**src/rtl/uart_packet_deframer_if.sv**
```systemverilog
// rtl/uart_packet_deframer_if.sv - Rx byte strobe and UART_PACKET beat bundle for uart_packet_deframer
interface uart_packet_deframer_if;
    typedef struct packed {
        logic [7:0] Source;
        logic [7:0] Destination;
        logic [7:0] Length;
        logic       SoP;
        logic       EoP;
        logic [7:0] Data;
        logic       Valid;
    } uart_packet_t;

    logic [7:0]   ipRxData;
    logic         ipRxValid;
    uart_packet_t opPacket;

    modport master (output ipRxData, output ipRxValid, input opPacket);
    modport slave  (input ipRxData, input ipRxValid, output opPacket);
endinterface

```
**src/rtl/uart_packet_deframer.sv**
```systemverilog
// rtl/uart_packet_deframer.sv - UART byte stream to UART_PACKET beats; optional trailing checksum via CHECKSUM_EN
module uart_packet_deframer #(
    parameter logic [7:0] SYNC_BYTE      = 8'h55,
    parameter int         TIMEOUT_CYCLES = 50000
) (
    input  logic                   ipClk,
    input  logic                   reset,
    uart_packet_deframer_if.slave  bus,
    output logic                   opPacketDone,
    output logic                   opTimeout,
    output logic                   opChecksumError
);
    typedef enum logic [2:0] {
        IDLE,
        GET_DEST,
        GET_SOURCE,
        GET_LENGTH,
        GET_DATA
`ifdef CHECKSUM_EN
        , GET_CHECKSUM
`endif
    } state_t;

    localparam logic [19:0] TIMEOUT_LAST = 20'(TIMEOUT_CYCLES - 1);

    state_t      r_state;
    state_t      w_next;
    logic [7:0]  r_dest;
    logic [7:0]  r_src;
    logic [7:0]  r_len;
    logic        r_valid;
    logic        r_sop;
    logic        r_eop;
    logic [7:0]  r_data;
    logic [8:0]  r_remaining;
    logic        r_first;
    logic [19:0] r_tcount;
    logic        r_done;
    logic        r_timeout;
    logic        w_byte;
    logic        w_expire;
    logic        w_last;

    assign w_byte   = bus.ipRxValid;
    // A byte arriving on the expiry cycle keeps the frame alive.
    assign w_expire = (r_state != IDLE) && !w_byte && (r_tcount == TIMEOUT_LAST);
    assign w_last   = (r_remaining == 9'd0);

    always_ff @(posedge ipClk) begin
        if (reset) r_state <= IDLE;
        else       r_state <= w_next;
    end

    always_comb begin
        w_next = r_state;
        if (w_expire) begin
            w_next = IDLE;
        end else if (w_byte) begin
            case (r_state)
                IDLE:       if (bus.ipRxData == SYNC_BYTE) w_next = GET_DEST;
                GET_DEST:   w_next = GET_SOURCE;
                GET_SOURCE: w_next = GET_LENGTH;
                GET_LENGTH: w_next = GET_DATA;
`ifdef CHECKSUM_EN
                GET_DATA:     if (w_last) w_next = GET_CHECKSUM;
                GET_CHECKSUM: w_next = IDLE;
`else
                GET_DATA:   if (w_last) w_next = IDLE;
`endif
                default:    w_next = IDLE;
            endcase
        end
    end

`ifdef CHECKSUM_EN
    logic [7:0] r_sum;
    logic       r_cs_err;
`endif

    always_ff @(posedge ipClk) begin
        if (reset) begin
            r_dest      <= 8'd0;
            r_src       <= 8'd0;
            r_len       <= 8'd0;
            r_valid     <= 1'b0;
            r_sop       <= 1'b0;
            r_eop       <= 1'b0;
            r_data      <= 8'd0;
            r_remaining <= 9'd0;
            r_first     <= 1'b0;
            r_tcount    <= 20'd0;
            r_done      <= 1'b0;
            r_timeout   <= 1'b0;
`ifdef CHECKSUM_EN
            r_sum       <= 8'd0;
            r_cs_err    <= 1'b0;
`endif
        end else begin
            r_valid   <= 1'b0;
            r_sop     <= 1'b0;
            r_eop     <= 1'b0;
            r_data    <= 8'd0;
            r_done    <= 1'b0;
            r_timeout <= w_expire;
`ifdef CHECKSUM_EN
            r_cs_err  <= 1'b0;
`endif
            if (w_byte || r_state == IDLE || w_expire) r_tcount <= 20'd0;
            else                                       r_tcount <= r_tcount + 20'd1;

            if (w_byte) begin
                case (r_state)
                    GET_DEST:   r_dest <= bus.ipRxData;
                    GET_SOURCE: r_src  <= bus.ipRxData;
                    GET_LENGTH: begin
                        r_len       <= bus.ipRxData;
                        // Counter holds bytes left after the current one; Length 0 is 256 bytes.
                        r_remaining <= (bus.ipRxData == 8'd0) ? 9'd255 : {1'b0, bus.ipRxData} - 9'd1;
                        r_first     <= 1'b1;
                    end
                    GET_DATA: begin
                        r_valid     <= 1'b1;
                        r_data      <= bus.ipRxData;
                        r_sop       <= r_first;
                        r_eop       <= w_last;
                        r_first     <= 1'b0;
                        r_remaining <= r_remaining - 9'd1;
`ifndef CHECKSUM_EN
                        r_done      <= w_last;
`endif
                    end
`ifdef CHECKSUM_EN
                    GET_CHECKSUM: begin
                        r_done   <= (bus.ipRxData == r_sum);
                        r_cs_err <= (bus.ipRxData != r_sum);
                    end
`endif
                    default: ;
                endcase
`ifdef CHECKSUM_EN
                if (r_state == GET_DEST) r_sum <= bus.ipRxData;
                else if (r_state == GET_SOURCE || r_state == GET_LENGTH || r_state == GET_DATA)
                    r_sum <= r_sum + bus.ipRxData;
`endif
            end
        end
    end

    assign bus.opPacket = {r_src, r_dest, r_len, r_sop, r_eop, r_data, r_valid};
    assign opPacketDone = r_done;
    assign opTimeout    = r_timeout;
`ifdef CHECKSUM_EN
    assign opChecksumError = r_cs_err;
`else
    assign opChecksumError = 1'b0;
`endif
endmodule

```
**src/flat_wrapper.sv**
```systemverilog
// flat-port wrapper written by rule: the top's interface ports become plain ports
module uart_packet_deframer_flat 
#(
    parameter logic [7:0] SYNC_BYTE      = 8'h55,
    parameter int         TIMEOUT_CYCLES = 50000
)
  (ipClk, reset, opPacketDone, opTimeout, opChecksumError, bus_ipRxData, bus_ipRxValid, bus_opPacket);
  uart_packet_deframer_if bus_i ();
  input  logic ipClk;
  input  logic reset;
  output logic opPacketDone;
  output logic opTimeout;
  output logic opChecksumError;
  input wire logic [$bits(bus_i.ipRxData)-1:0] bus_ipRxData;
  input wire logic [$bits(bus_i.ipRxValid)-1:0] bus_ipRxValid;
  output wire logic [$bits(bus_i.opPacket)-1:0] bus_opPacket;
  assign bus_i.ipRxData = bus_ipRxData;
  assign bus_i.ipRxValid = bus_ipRxValid;
  assign bus_opPacket = bus_i.opPacket;
  uart_packet_deframer #(.SYNC_BYTE(SYNC_BYTE), .TIMEOUT_CYCLES(TIMEOUT_CYCLES)) u_core (.ipClk(ipClk), .reset(reset), .bus(bus_i), .opPacketDone(opPacketDone), .opTimeout(opTimeout), .opChecksumError(opChecksumError));
endmodule
```
**config.mk**
```make
export PLATFORM = asap7
export DESIGN_NAME = uart_packet_deframer_flat
export DESIGN_NICKNAME = d
export VERILOG_FILES = /design/src/rtl/uart_packet_deframer_if.sv /design/src/rtl/uart_packet_deframer.sv /design/src/flat_wrapper.sv
export SDC_FILE = /design/constraint.sdc
export NUM_CORES = 1
export LEC_CHECK = 0
export ABC_CLOCK_PERIOD_IN_PS = 290
export BUFFER_PORTS_ARGS = -buffer_cell BUFx2_ASAP7_75t_R
export CAP_MARGIN = 40
export CORE_AREA = 1.2 1.2 11.7 19.6
export CORNER = TC
export CTS_BUF_LIST = BUFx8_ASAP7_75t_R
export CTS_CLUSTER_DIAMETER = 15
export DETAILED_ROUTE_END_ITERATION = 10
export DIE_AREA = 0 0 12.9 20.8
export GPL_TIMING_DRIVEN = 0
export PLACE_DENSITY_LB_ADDON = 0.15
export SKIP_LAST_GASP = 1
export SYNTH_ARGS = -nofsm -noshare
export SYNTH_HDL_FRONTEND = slang
export SYNTH_SLANG_ARGS = --single-unit
```
**constraint.sdc**
```tcl
# times in ps, capacitances in fF
create_clock -name ipClk -period 290 [get_ports ipClk]
set_input_delay 29 -clock ipClk [delete_from_list [all_inputs] [get_ports ipClk]]
set_output_delay 29 -clock ipClk [all_outputs]
set_load 1 [all_outputs]
```
### After elaboration in Yosys (flattened, before gate mapping)

Index checks and enable logic that the tools add are counted.

* bits in registers: 69
* logic and storage cells: 51

* add/sub/neg operators: 3
* equal/unequal tests: 8
* mux-type cells: 7
* bitwise operators: 2
* reductions and logical operators: 19

Operator list (number)
* 20-bit by 1-bit adder with 20-bit output, second input constant: 1
* 20-bit by 16-bit == test with 1-bit output, second input constant: 1
* 9-bit one-hot mux with 2 select lines: 1
* 3-bit one-hot mux with 5 select lines: 1
* 9-bit zero test: 1
* 9-bit two-way mux: 1
* 8-bit by 1-bit subtractor with 9-bit output, second input constant: 1
* 9-bit by 1-bit subtractor with 9-bit output, second input constant: 1
* 8-bit by 7-bit == test with 1-bit output, second input constant: 1
* 8-bit zero test: 1
* 2-bit AND reduction: 4
* 3-bit by 2-bit == test with 1-bit output, second input constant: 2
* 3-bit two-way mux: 2
* 2-bit OR reduction: 3
* 2-bit by 1-bit != test with 1-bit output, second input constant: 2
* 3-bit by 1-bit == test with 1-bit output, second input constant: 1
* 3-bit == test, second input constant: 1
* 3-bit zero test: 1
* 3-bit AND reduction: 1
* 3-bit nonzero test: 1
* 3-bit OR reduction: 1
* 1-bit logical AND: 2
* 1-bit logical OR: 2
* 1-bit inverter: 2
* other kinds (4): 4

### Longest topological paths before layout

Gate-level depths: netlist of run 1.

* depth after elaboration: 5
* gate-level depth with buffers: 7

### Least setup slack after synthesis of run 1

OpenSTA, ideal clock, no wires.

* path type: register to register
* from: register u_core.r_tcount[0]
* to: register u_core.r_tcount[13]
* library setup time: 14.9 ps
* arrival time: 277.9 ps
* data required time: 275.1 ps
* setup slack: -2.8 ps
* cell stages (with the launch flop): 6
* clock period less this slack: 292.8 ps
* cell sequence: DFFHQNx1 OR3x2 OR5x1 OR4x1 XOR2x2 AND2x4

* longest elaborated chain between the ends: 4
* elaborated cells on any way between the ends: 5
* classes of those cells: add/sub: 1; eq/ne: 1; reduce/logical: 3

Ends and longest elaborated chain
* start, declared: RTL line uart_packet_deframer.sv:37 `logic [19:0] r_tcount;`
* start signal, assigned: RTL line uart_packet_deframer.sv:109 `else r_tcount <= r_tcount + 20'd1;`
* parallel branches: the longest is 4 deep, another holds 20-bit by 1-bit adder with 20-bit output

Several ways; the timed one is not identified.
A chain may end at the register's enable or synchronous reset.

### Worst setup path in the final report of run 1

* from: register u_core.r_tcount[2]
* to: register u_core.r_tcount[13]

Same word-level chain as after synthesis.

==> results of run 1 <==
[through the flow]
stage	TNS (ps)	utilization, %	cell area, sq um	total power (W)
floorplan	0	-	46.5	0.000308
global placement	-24.9	28.4	53.5	0.000315
detailed placement	-21.0	28.4	53.5	0.000315
CTS	-4.57	29.6	55.9	0.000536
global route	-3.42	29.9	56.5	0.000547
finish	0	29.9	56.5	0.000532
[cell families (layout without fill, tap and decap cells)]
kind of cell,Yosys count,count (layout),share of synthesized area [%]
compound gates,67,67,16.8
xor+xnor,10,10,3.48
buf+inv,80,147,9.34
flops,69,69,43.3
other cells,1,1,0.0941
simple gates,138,138,27.0
[worst paths after layout]
kind                                          from                   to  cells after the start
worst max-delay path            u_core.r_tcount[2]  u_core.r_tcount[13]                      5
worst min-delay path               bus_ipRxData[6]     u_core.r_data[6]                      2
worst max register to register  u_core.r_tcount[2]  u_core.r_tcount[13]                      5
worst min register to register     u_core.r_len[0]      u_core.r_len[0]                      1
[final cells by class]
type | count | area [sq um]
Tap cell | 134 | 3.91
Tie cell | 1 | 0.0437
Clock buffer | 9 | 1.57
Clock inverter | 6 | 0.481
Fill cell | 901 | 132
Sequential cell | 69 | 20.1
Timing Repair Buffer | 52 | 3.94
Multi-Input combinational cell | 215 | 22.0
Inverter | 52 | 2.27
Buffer | 28 | 2.13
[state kept, by name, indices dropped and copies added (netlist names), 3 cells and up]
name / flops
u_core.r_dest: 8
u_core.r_state: 3
u_core.r_tcount: 20
u_core.r_src: 8
u_core.r_data: 8
u_core.r_len: 8
u_core.r_remaining: 9
[report_power, final]
part,leakage (nW),switching [W],internal (W)
clock,2.69,0.000112,0.000114
sequential,15.1,0.000000355,0.000283
combinational,38.1,0.0000135,0.00000781
[worst reg2reg max path, stage delays in order, from the launching register on]
cell and delay (ps):
DFFHQNx1 60, OR3x2 49, OR5x1 62, OR4x1 49
XOR2x2 39, AND2x4 18
[repair_timing]
item | CTS | global route
endpoints found under the setup margin | 6 | 14
hold buffers | 0 | 0
gates resized for setup | 1 | 2
setup buffers | 4 | 6
pin swaps | 0 | 1
gates cloned | 0 | 0
hold endpoints to repair | 0 | 0
[layer usage]
layer / routed length [um] / global-route usage [%]
M2: 357 / 8.78
M7: 0 / 0
M3: 555 / 10.5
M4: 61 / 1.46
M6: 0 / 0
M5: 28 / 1.74
[layout by cell type, fill, tap and decap left out, types with 3 or more instances in the layout]
master and count:
DFFHQNx1 69, BUFx2 66, INVx1 52, NAND2x1 41, AND3x1 26, OA211x2 25
AND2x2 20, OR3x1 15, BUFx3 13, OAI21x1 10, OR4x1 9, BUFx8 9
NOR2x1 8, AOI21x1 8, OA21x2 8, AO21x1 8, AND4x1 7, XOR2x2 5
OR2x2 5, XNOR2x2 4, AOI211x1 3, OR5x1 3
==> impl_results.md, run 1 <==
* Status: complete, no violations
* TritonCTS clock tree: done
* Pwr Density at around 9400 nW/um^2
* Gr ovfl total at 0
* Clock root buffer: BUFx8
* DRT Wirelength at 1000 um
* Max_cap viols at 0
* Finished Layout Cells at between 500 and 600
* Cts bufs inserted at 9
* Largest net degree at the start of global routing at 13
* Syn Nets at ~380
* Critical path endpoint category: flip-flop
* Detail Placement HPWL at 758 um
* Die height at approximately 21 um
* RSZ-0062 raised after global routing: yes
* Setup CP Type: flip-flop to flip-flop
* CP Max Fanout at 7
* CP top delay family: simple AND/OR/NAND/NOR gates
* Core Box Area at 189 sq um
* Hold Crit Class: input pin to flip-flop
* Inst Count DP at roughly 540
* Mapped Area at about 46 sq um
* Asr flop ratio synth at 0%
* Setup WS post-layout at 2.18 ps
* Cell variety after synth at 31
* Peak supply drop at between 2000 and 3000 uV
* Worst R2R Setup Slack at about 2.2 ps
* DP Worst Slack at -14.2 ps
* DR DRC count at 0
* Worst path cell trace: OR3x2 > OR5x1 > OR4x1 > XOR2x2 > AND2x4
* Number of port buffers at 42
* Vias in the first global route at between 3000 and 4000
* Most common cell in the netlist: DFFHQNx1
* GRT Total Usage at roughly 4.7%
* Crit start category: flip-flop
* CP Buf/Inv Count at 0
* Worst hold margin at between 9 and 10 ps
* Synth Register Bits at around 70
* Register area share after synthesis at a little over two fifths
* Clock Sinks at 69
* Crit path time final at around 290 ps
* Area growth, synth to finish at 21.4%
* Ports at ~50
* Max Root-Sink Buffers at 2
* Post-synth top cells: 69 x DFFHQNx1, 52 x INVx1, 41 x NAND2x1, 26 x AND3x1, 26 x BUFx2
* Crit path DAT at approximately 330 ps
* Row cnt at 67
* Synth top area cells: DFFHQNx1 43%, NAND2x1 7.7%, OA211x2 6.3%, AND3x1 4.9%, INVx1 4.9%
* Worst-margin pin slew at around 68 ps
* Clock Skews at between 3 and 4 ps
* Synth top area share at between 40% and 50%
* Ys flop type: DFFHQNx1
* Avg WL per Cell at 1.77 um
* Slew headroom at roughly four fifths
* Post-Synthesis Cells at between 300 and 400
* H-Tree Depth at 3
* Initial Utilization at ~25%
* Mean Syn Cell Area at around 0.13 sq um
* Setup violations, final at 0
* Synth warn at 1
* Crit share post-route at 99.2%
* Die footprint at 268 sq um
* Slowest stage delay, CP at about 61 ps
* Nets@finish at around 440
* Slew Limit Fails at 0
* Drt first-iter violations at 57
* Clk slew on worst S/H paths at roughly 16 ps
* Routed vias/inst at 5.68
* Via count of the routed design at 3215
* DR pass1 iterations at 3
* Fmax at approximately 3500 MHz
* Antenna Nets Post-Route at 0
* Placer Congestion at roughly 0.55
* Clock latency at the later pin of the worst-skew pair at between 50 and 60 ps
* N_diodes at 0
* Share of cells above drive strength 1 at between 30% and 40%
* P_leak at ~56 nW
* Post-synth top area cell: DFFHQNx1
* Global-route wire length before repair at ~1600 um
* Critical Path RT at roughly 330 ps
* Die width at roughly 13 um
* Final hold vios at 0
* Critical path's slowest cell: OR5x1
(Power assumes the default switching activity.)
==> run 2, diff against run 1 <==
--- a/config.mk
+++ b/config.mk
@@ -8,12 +8,11 @@
 export ABC_CLOCK_PERIOD_IN_PS = 290
 export BUFFER_PORTS_ARGS = -buffer_cell BUFx2_ASAP7_75t_R
 export CAP_MARGIN = 40
-export CORE_AREA = 1.2 1.2 11.7 19.6
+export CORE_AREA = 1 1 11.5 19.4
 export CORNER = TC
 export CTS_BUF_LIST = BUFx8_ASAP7_75t_R
-export CTS_CLUSTER_DIAMETER = 15
 export DETAILED_ROUTE_END_ITERATION = 10
-export DIE_AREA = 0 0 12.9 20.8
+export DIE_AREA = 0 0 12.5 20.4
 export GPL_TIMING_DRIVEN = 0
 export PLACE_DENSITY_LB_ADDON = 0.15
 export SKIP_LAST_GASP = 1
==> impl_results.md, run 2 (synthesis gave the netlist of run 1 again) <==
* Status: complete, no violations
* End of the critical path: u_core.r_tcount[13]
* Ports at about 50
* Hold Crit Class: input pin to flip-flop
* Area growth, synth to finish at 20.8%
* Share of cells above drive strength 1 at between 30% and 40%
* Most common cell after layout, fill and taps aside: DFFHQNx1
* Crit start category: flip-flop
* Routed M4 length at around 65 um
* Clock latency at the later pin of the worst-skew pair at 54 ps
* DP Area at 53.5 sq um
* Clock Sinks at 69
* Slew Limit Fails at 0
* Max_cap viols at 0
* P_leak at 55.0 nW
* Largest regs: u_core.r_tcount (20), u_core.r_remaining (9)
* Routed vias/inst at 5.67
* Final hold vios at 0
* DR DRC count at 0
* CP Depth at 5
* Critical path endpoint category: flip-flop
* Max FFs per register at 20
* Setup CP Type: flip-flop to flip-flop
* Most frequent cells in the layout: 69 x DFFHQNx1, 66 x BUFx2, 54 x INVx1
* DR pass1 iterations at 3
* Die width at 12.5 um
* Fmax at approximately 3500 MHz
* Clock root buffer: BUFx8
* Slowest stage delay, CP at between 60 and 70 ps
* Critical Path RT at approximately 330 ps
* Critical path's slowest cell: DFFHQNx1
* Max Root-Sink Buffers at 2
* N_diodes at 0
* Clock Skews at approximately 3.3 ps
* Antenna Nets Post-Route at 0
* Biggest register: u_core.r_tcount
* Global-route wire length before repair at ~1500 um
* Vias in the first global route at 3085
* Placer Congestion at 0.541
* Crit path time final at roughly 280 ps
* Crit share post-route at approximately 98%
* Die footprint at about 260 sq um
* Clk slew on worst S/H paths at 16 ps
* Via count of the routed design at between 3000 and 4000
* Slew headroom at roughly four fifths
* Worst-margin pin slew at roughly 64 ps
* Largest net degree at the start of global routing at 12
* Number of port buffers at 42
* Avg WL per Cell at 1.77 um
* Nets@finish at 435
* R2r endpoint: u_core.r_tcount[13]
* Finished layout cell area at 56.2 sq um
* Hold-fix buffers at CTS at 0
* CP Max Fanout at 7
* GRT Total Usage at 4.93%
* M3 WL at about 540 um
* DRT Wirelength at ~1000 um
* Worst R2R Setup Slack at just under 6 ps
* R2r startpoint: u_core.r_tcount[1]
* Initial Utilization at 24.7%
* Worst path cell trace: OR3x2 > OR5x1 > OR4x1 > XOR2x2 > AND2x4
* Inst Count DP at 541
* Fill cells at between 900 and 1000
* Finished Layout Cells at about 560
* Setup violations, final at 0
* CP Buf/Inv Count at 0
* Gr ovfl total at 0
* Cts bufs inserted at 9
* CP top delay family: simple AND/OR/NAND/NOR gates
* Crit path DAT at 327 ps
* Pwr Density at approximately 9500 nW/um^2
* Detail Placement HPWL at between 700 and 800 um
* Peak supply drop at 3250 uV
* Row cnt at 67
* Drt first-iter violations at 54
* H-Tree Depth at 3
* TritonCTS clock tree: done
* RSZ-0062 raised after global routing: no
* Die height at between 20 and 25 um
* Fin Setup TNS at 0 ps
* CP Launch Point: u_core.r_tcount[1]
* R2R cell count at 5
* M2 wire length at between 300 and 400 um
* Total Power at ~0.00053 W
* Core Box Area at roughly 190 sq um
## run 2: cell count changes in the layout (fill, tap and decap cells not counted), sizes merged
| cell | before | now |
|---|---|---|
| BUF | 89 | 86 |
## run 2: power by group
part	internal, W	switching, W
logic	0.00000787	0.0000133
clock network	0.000123	0.000106
registers	0.000284	0.000000361
total	0.000414	0.000120
## run 2: layout make-up
class / instances / area, sq um / area share [%]
Timing Repair Buffer: 48 / 3.59 / 6.39
Buffer: 28 / 2.13 / 3.79
Clock buffer: 10 / 1.75 / 3.12
Multi-Input combinational cell: 215 / 22.0 / 39.1
Inverter: 52 / 2.27 / 4.05
Sequential cell: 69 / 20.1 / 35.8
Clock inverter: 6 / 0.365 / 0.649
Tie cell: 1 / 0.0437 / 0.0779
Tap cell: 134 / 3.91 / 6.96
## run 2: how the worst min path moves through the flow
stage / slack [ps] / end / from / depth (start not counted)
after global placement: 60 / u_core.r_len[0] / u_core.r_len[0] / 1
after CTS: 7 / u_core.r_data[5] / bus_ipRxData[5] / 2
after global routing: 7 / u_core.r_data[7] / bus_ipRxData[7] / 2
final: 9 / u_core.r_data[7] / bus_ipRxData[7] / 2
after detailed placement: 60 / u_core.r_len[0] / u_core.r_len[0] / 1
after floorplan: 36 / u_core.r_data[3] / bus_ipRxData[3] / 1
## run 2: through the flow
step                hold slack, ps  setup slack (ps)  util [%]
finish                        8.64              5.93      29.8
global route                  7.19             0.836      29.8
CTS                           7.20             0.155      29.6
detailed placement            59.7             -15.9      28.4
global placement              59.5             -14.5      28.4
floorplan                     36.0              1.09         -
## run 2: what timing repair did
item,4_1_cts,5_1_grt
setup buffers,3,3
pin swaps,1,1
endpoints found under the setup margin,6,19
resized for setup,0,3
## run 2: metal layers
layer	vias up	part of all wire (%)	GRT usage, %
M7	-	0	0
M6	0	0	0
M5	0	4.0	2.28
M4	33	6.5	1.60
M3	130	54	11.0
M2	1707	35	8.88
M1	1324	-	-
==> run 3, diff against run 2 <==
--- a/config.mk
+++ b/config.mk
@@ -5,14 +5,15 @@
 export SDC_FILE = /design/constraint.sdc
 export NUM_CORES = 1
 export LEC_CHECK = 0
+export ABC_AREA = 1
 export ABC_CLOCK_PERIOD_IN_PS = 290
 export BUFFER_PORTS_ARGS = -buffer_cell BUFx2_ASAP7_75t_R
 export CAP_MARGIN = 40
-export CORE_AREA = 1 1 11.5 19.4
+export CORE_AREA = 1 1 12.2 20.6
 export CORNER = TC
 export CTS_BUF_LIST = BUFx8_ASAP7_75t_R
 export DETAILED_ROUTE_END_ITERATION = 10
-export DIE_AREA = 0 0 12.5 20.4
+export DIE_AREA = 0 0 13.2 21.6
 export GPL_TIMING_DRIVEN = 0
 export PLACE_DENSITY_LB_ADDON = 0.15
 export SKIP_LAST_GASP = 1
==> impl_results.md, run 3 <==
* Fmax at between 3000 and 4000 MHz
* Status: complete, no violations
* Cell variety after synth at 34
* N_diodes at 0
* Critical path endpoint category: flip-flop
* Biggest register: u_core.r_tcount
* Total Power at about 0.00055 W
* Pwr Density at slightly below 9000 nW/um^2
* Peak supply drop at ~5200 uV
* Drt first-iter violations at 74
* CP top delay family: simple AND/OR/NAND/NOR gates
* Max Root-Sink Buffers at 2
* Vias in the first global route at between 3000 and 4000
* Slowest stage delay, CP at 66 ps
* Slew Limit Fails at 0
* Syn Nets at 434
* Mean Syn Cell Area at around 0.13 sq um
* Crit share post-route at around 95%
* Setup CP Type: flip-flop to flip-flop
* Worst-margin pin slew at 80.4 ps
* Worst R2R Setup Slack at 14 ps
* Post-Synthesis Cells at 423
* Row cnt at about 70
* Register area share after synthesis at between 30% and 40%
* Global-route wire length before repair at about 1700 um
* Gr ovfl total at 0
* Max_cap viols at 0
* Critical Path RT at 332 ps
* Antenna Nets Post-Route at 0
* Die height at 21.6 um
* Hold Crit Class: input pin to flip-flop
* Mapped Area at 53.2 sq um
* Core Box Area at roughly 220 sq um
* Crit path time final at between 200 and 300 ps
* Most common cell after layout, fill and taps aside: DFFHQNx1
* DR pass1 iterations at 3
* Synth top area share at 37.8%
* P_leak at approximately 60 nW
* Routed vias/inst at between 5 and 6
* DRT Wirelength at 1110 um
* Largest net degree at the start of global routing at 13
* Worst hold margin at 13.9 ps
* Via count of the routed design at between 3000 and 4000
* Largest regs: u_core.r_tcount (20), u_core.r_remaining (9)
* Ports at 49
* Clock Sinks at 69
* DP Area at approximately 60 sq um
* Avg WL per Cell at roughly 1.8 um
* Final hold vios at 0
* CP Buf/Inv Count at 4
* Nets@finish at 496
* Number of port buffers at 43
* Max FFs per register at 20
* Cts repair resizes at 0
* Synth Register Bits at 69
* Crit path DAT at around 320 ps
* Critical path's slowest cell: DFFHQNx1
* Setup violations, final at 0
* Finished layout cell area at approximately 64 sq um
* Clk slew on worst S/H paths at 16 ps
* Share of cells above drive strength 1 at between 30% and 40%
* Fin Setup TNS at 0 ps
* Initial Utilization at between 20% and 30%
* Most frequent cells in the layout: 69 x DFFHQNx1, 67 x INVx1, 59 x BUFx2
* TritonCTS clock tree: done
* Most common cell in the netlist: DFFHQNx1
* Asr flop ratio synth at 0%
* CP Max Fanout at 10
* Synth warn at 1
* Die footprint at around 290 sq um
* Post-synth top cells: 69 x DFFHQNx1, 67 x INVx1, 51 x NOR2x1, 39 x NAND2x1, 22 x AOI21x1
* Cts bufs inserted at 9
* H-Tree Depth at 3
* Post-synth top area cell: DFFHQNx1
* Slew headroom at about 75%
* GRT Total Usage at slightly below 5%
* Clock root buffer: BUFx8
* Area growth, synth to finish at 19.5%
* Synth top area cells: DFFHQNx1 38%, NOR2x1 8.4%, NAND2x1 6.4%, INVx1 5.5%, AOI21x1 4.8%
* Worst path cell trace: INVx2 > AND3x4 > BUFx12f > INVx6 > OR3x1 > BUFx6f > OR3x2 > NAND2x2
* Clock Skews at between 3 and 4 ps
* RSZ-0062 raised after global routing: no
* Clock latency at the later pin of the worst-skew pair at 55 ps
* Detail Placement HPWL at about 870 um
* Ys flop type: DFFHQNx1
* Placer Congestion at around 0.53
* Die width at around 13 um
* Crit start category: flip-flop
* DR DRC count at 0
[run 3: cell types whose count changed in the layout (fill, tap and decap cells not counted), moves of 6 or more]
cell | before | now
INVx1 | 54 | 67
AND3x1 | 26 | 6
NOR2x1 | 8 | 51
BUFx2 | 66 | 59
OR3x1 | 15 | 7
OA211x2 | 25 | 16
AOI21x1 | 8 | 22
OR4x1 | 9 | 2
AND2x2 | 20 | 14
NAND2x2 | 0 | 6
OA21x2 | 8 | 21
AO21x1 | 8 | 15
OAI21x1 | 10 | 18
NAND3x1 | 0 | 9
[run 3: path summary, 6_finish.rpt]
| kind | depth (start not counted) | from | to |
|---|---|---|---|
| setup / recovery | 8 | u_core.r_state[2] | u_core.r_remaining[8] |
| hold / removal | 3 | bus_ipRxData[1] | u_core.r_data[1] |
| setup reg to reg | 8 | u_core.r_state[2] | u_core.r_remaining[8] |
| hold reg to reg | 1 | u_core.r_first | u_core.r_sop |
[run 3: cell families (layout without fill, tap and decap cells)]
group / after synthesis / after routing / share of synthesized area, %
compound gates: 93 / 93 / 19.1
other cells: 1 / 1 / 0.0823
xor+xnor: 13 / 13 / 3.92
flops: 69 / 69 / 37.8
buf+inv: 92 / 159 / 9.98
simple gates: 155 / 155 / 29.1
[run 3: timing repair]
action | in CTS | in global routing
setup buffers | 0 | 7
endpoints found under the hold margin | 1 | 0
hold buffers | 1 | 0
endpoints found under the setup margin | 0 | 8
[run 3: stage by stage]
| step | cells | util [%] | setup WS, ps |
|---|---|---|---|
| after floorplan | 423 | - | 27.7 |
| after global placement | 610 | 28.0 | 3.87 |
| after detailed placement | 610 | 28.0 | 2.83 |
| after CTS | 627 | 29.1 | 7.71 |
| after global routing | 634 | 29.4 | 2.80 |
| final | 634 | 29.4 | 13.8 |
[run 3: final cells by class]
cell class,count,area [sq um]
Multi-Input combinational cell,261,27.7
Inverter,72,3.31
Sequential cell,69,20.1
Clock buffer,11,1.92
Clock inverter,5,0.408
Buffer,20,2.00
Tap cell,144,4.20
Tie cell,1,0.0437
Fill cell,1048,153
Timing Repair Buffer,51,3.82
[run 3: metal layers]
metal	vias to the layer above	global-route usage [%]	wire, um
M2	1855	9.31	418
M5	0	2.23	46
M4	47	1.48	46
M1	1463	-	-
M3	110	11.1	599
M6	0	0	0
M7	-	0	0
[run 3: tightest hold or removal path: stages]
cell and delay [ps]:
BUFx2 23, INVx1 15, NOR2x1 12
[run 3: report_power, final]
group	internal (W)	leakage (nW)	switching, W	total (W)
combinational	0.00000955	41.7	0.0000140	0.0000236
sequential	0.000283	15.1	0.000000107	0.000283
clock	0.000136	3.09	0.000111	0.000247
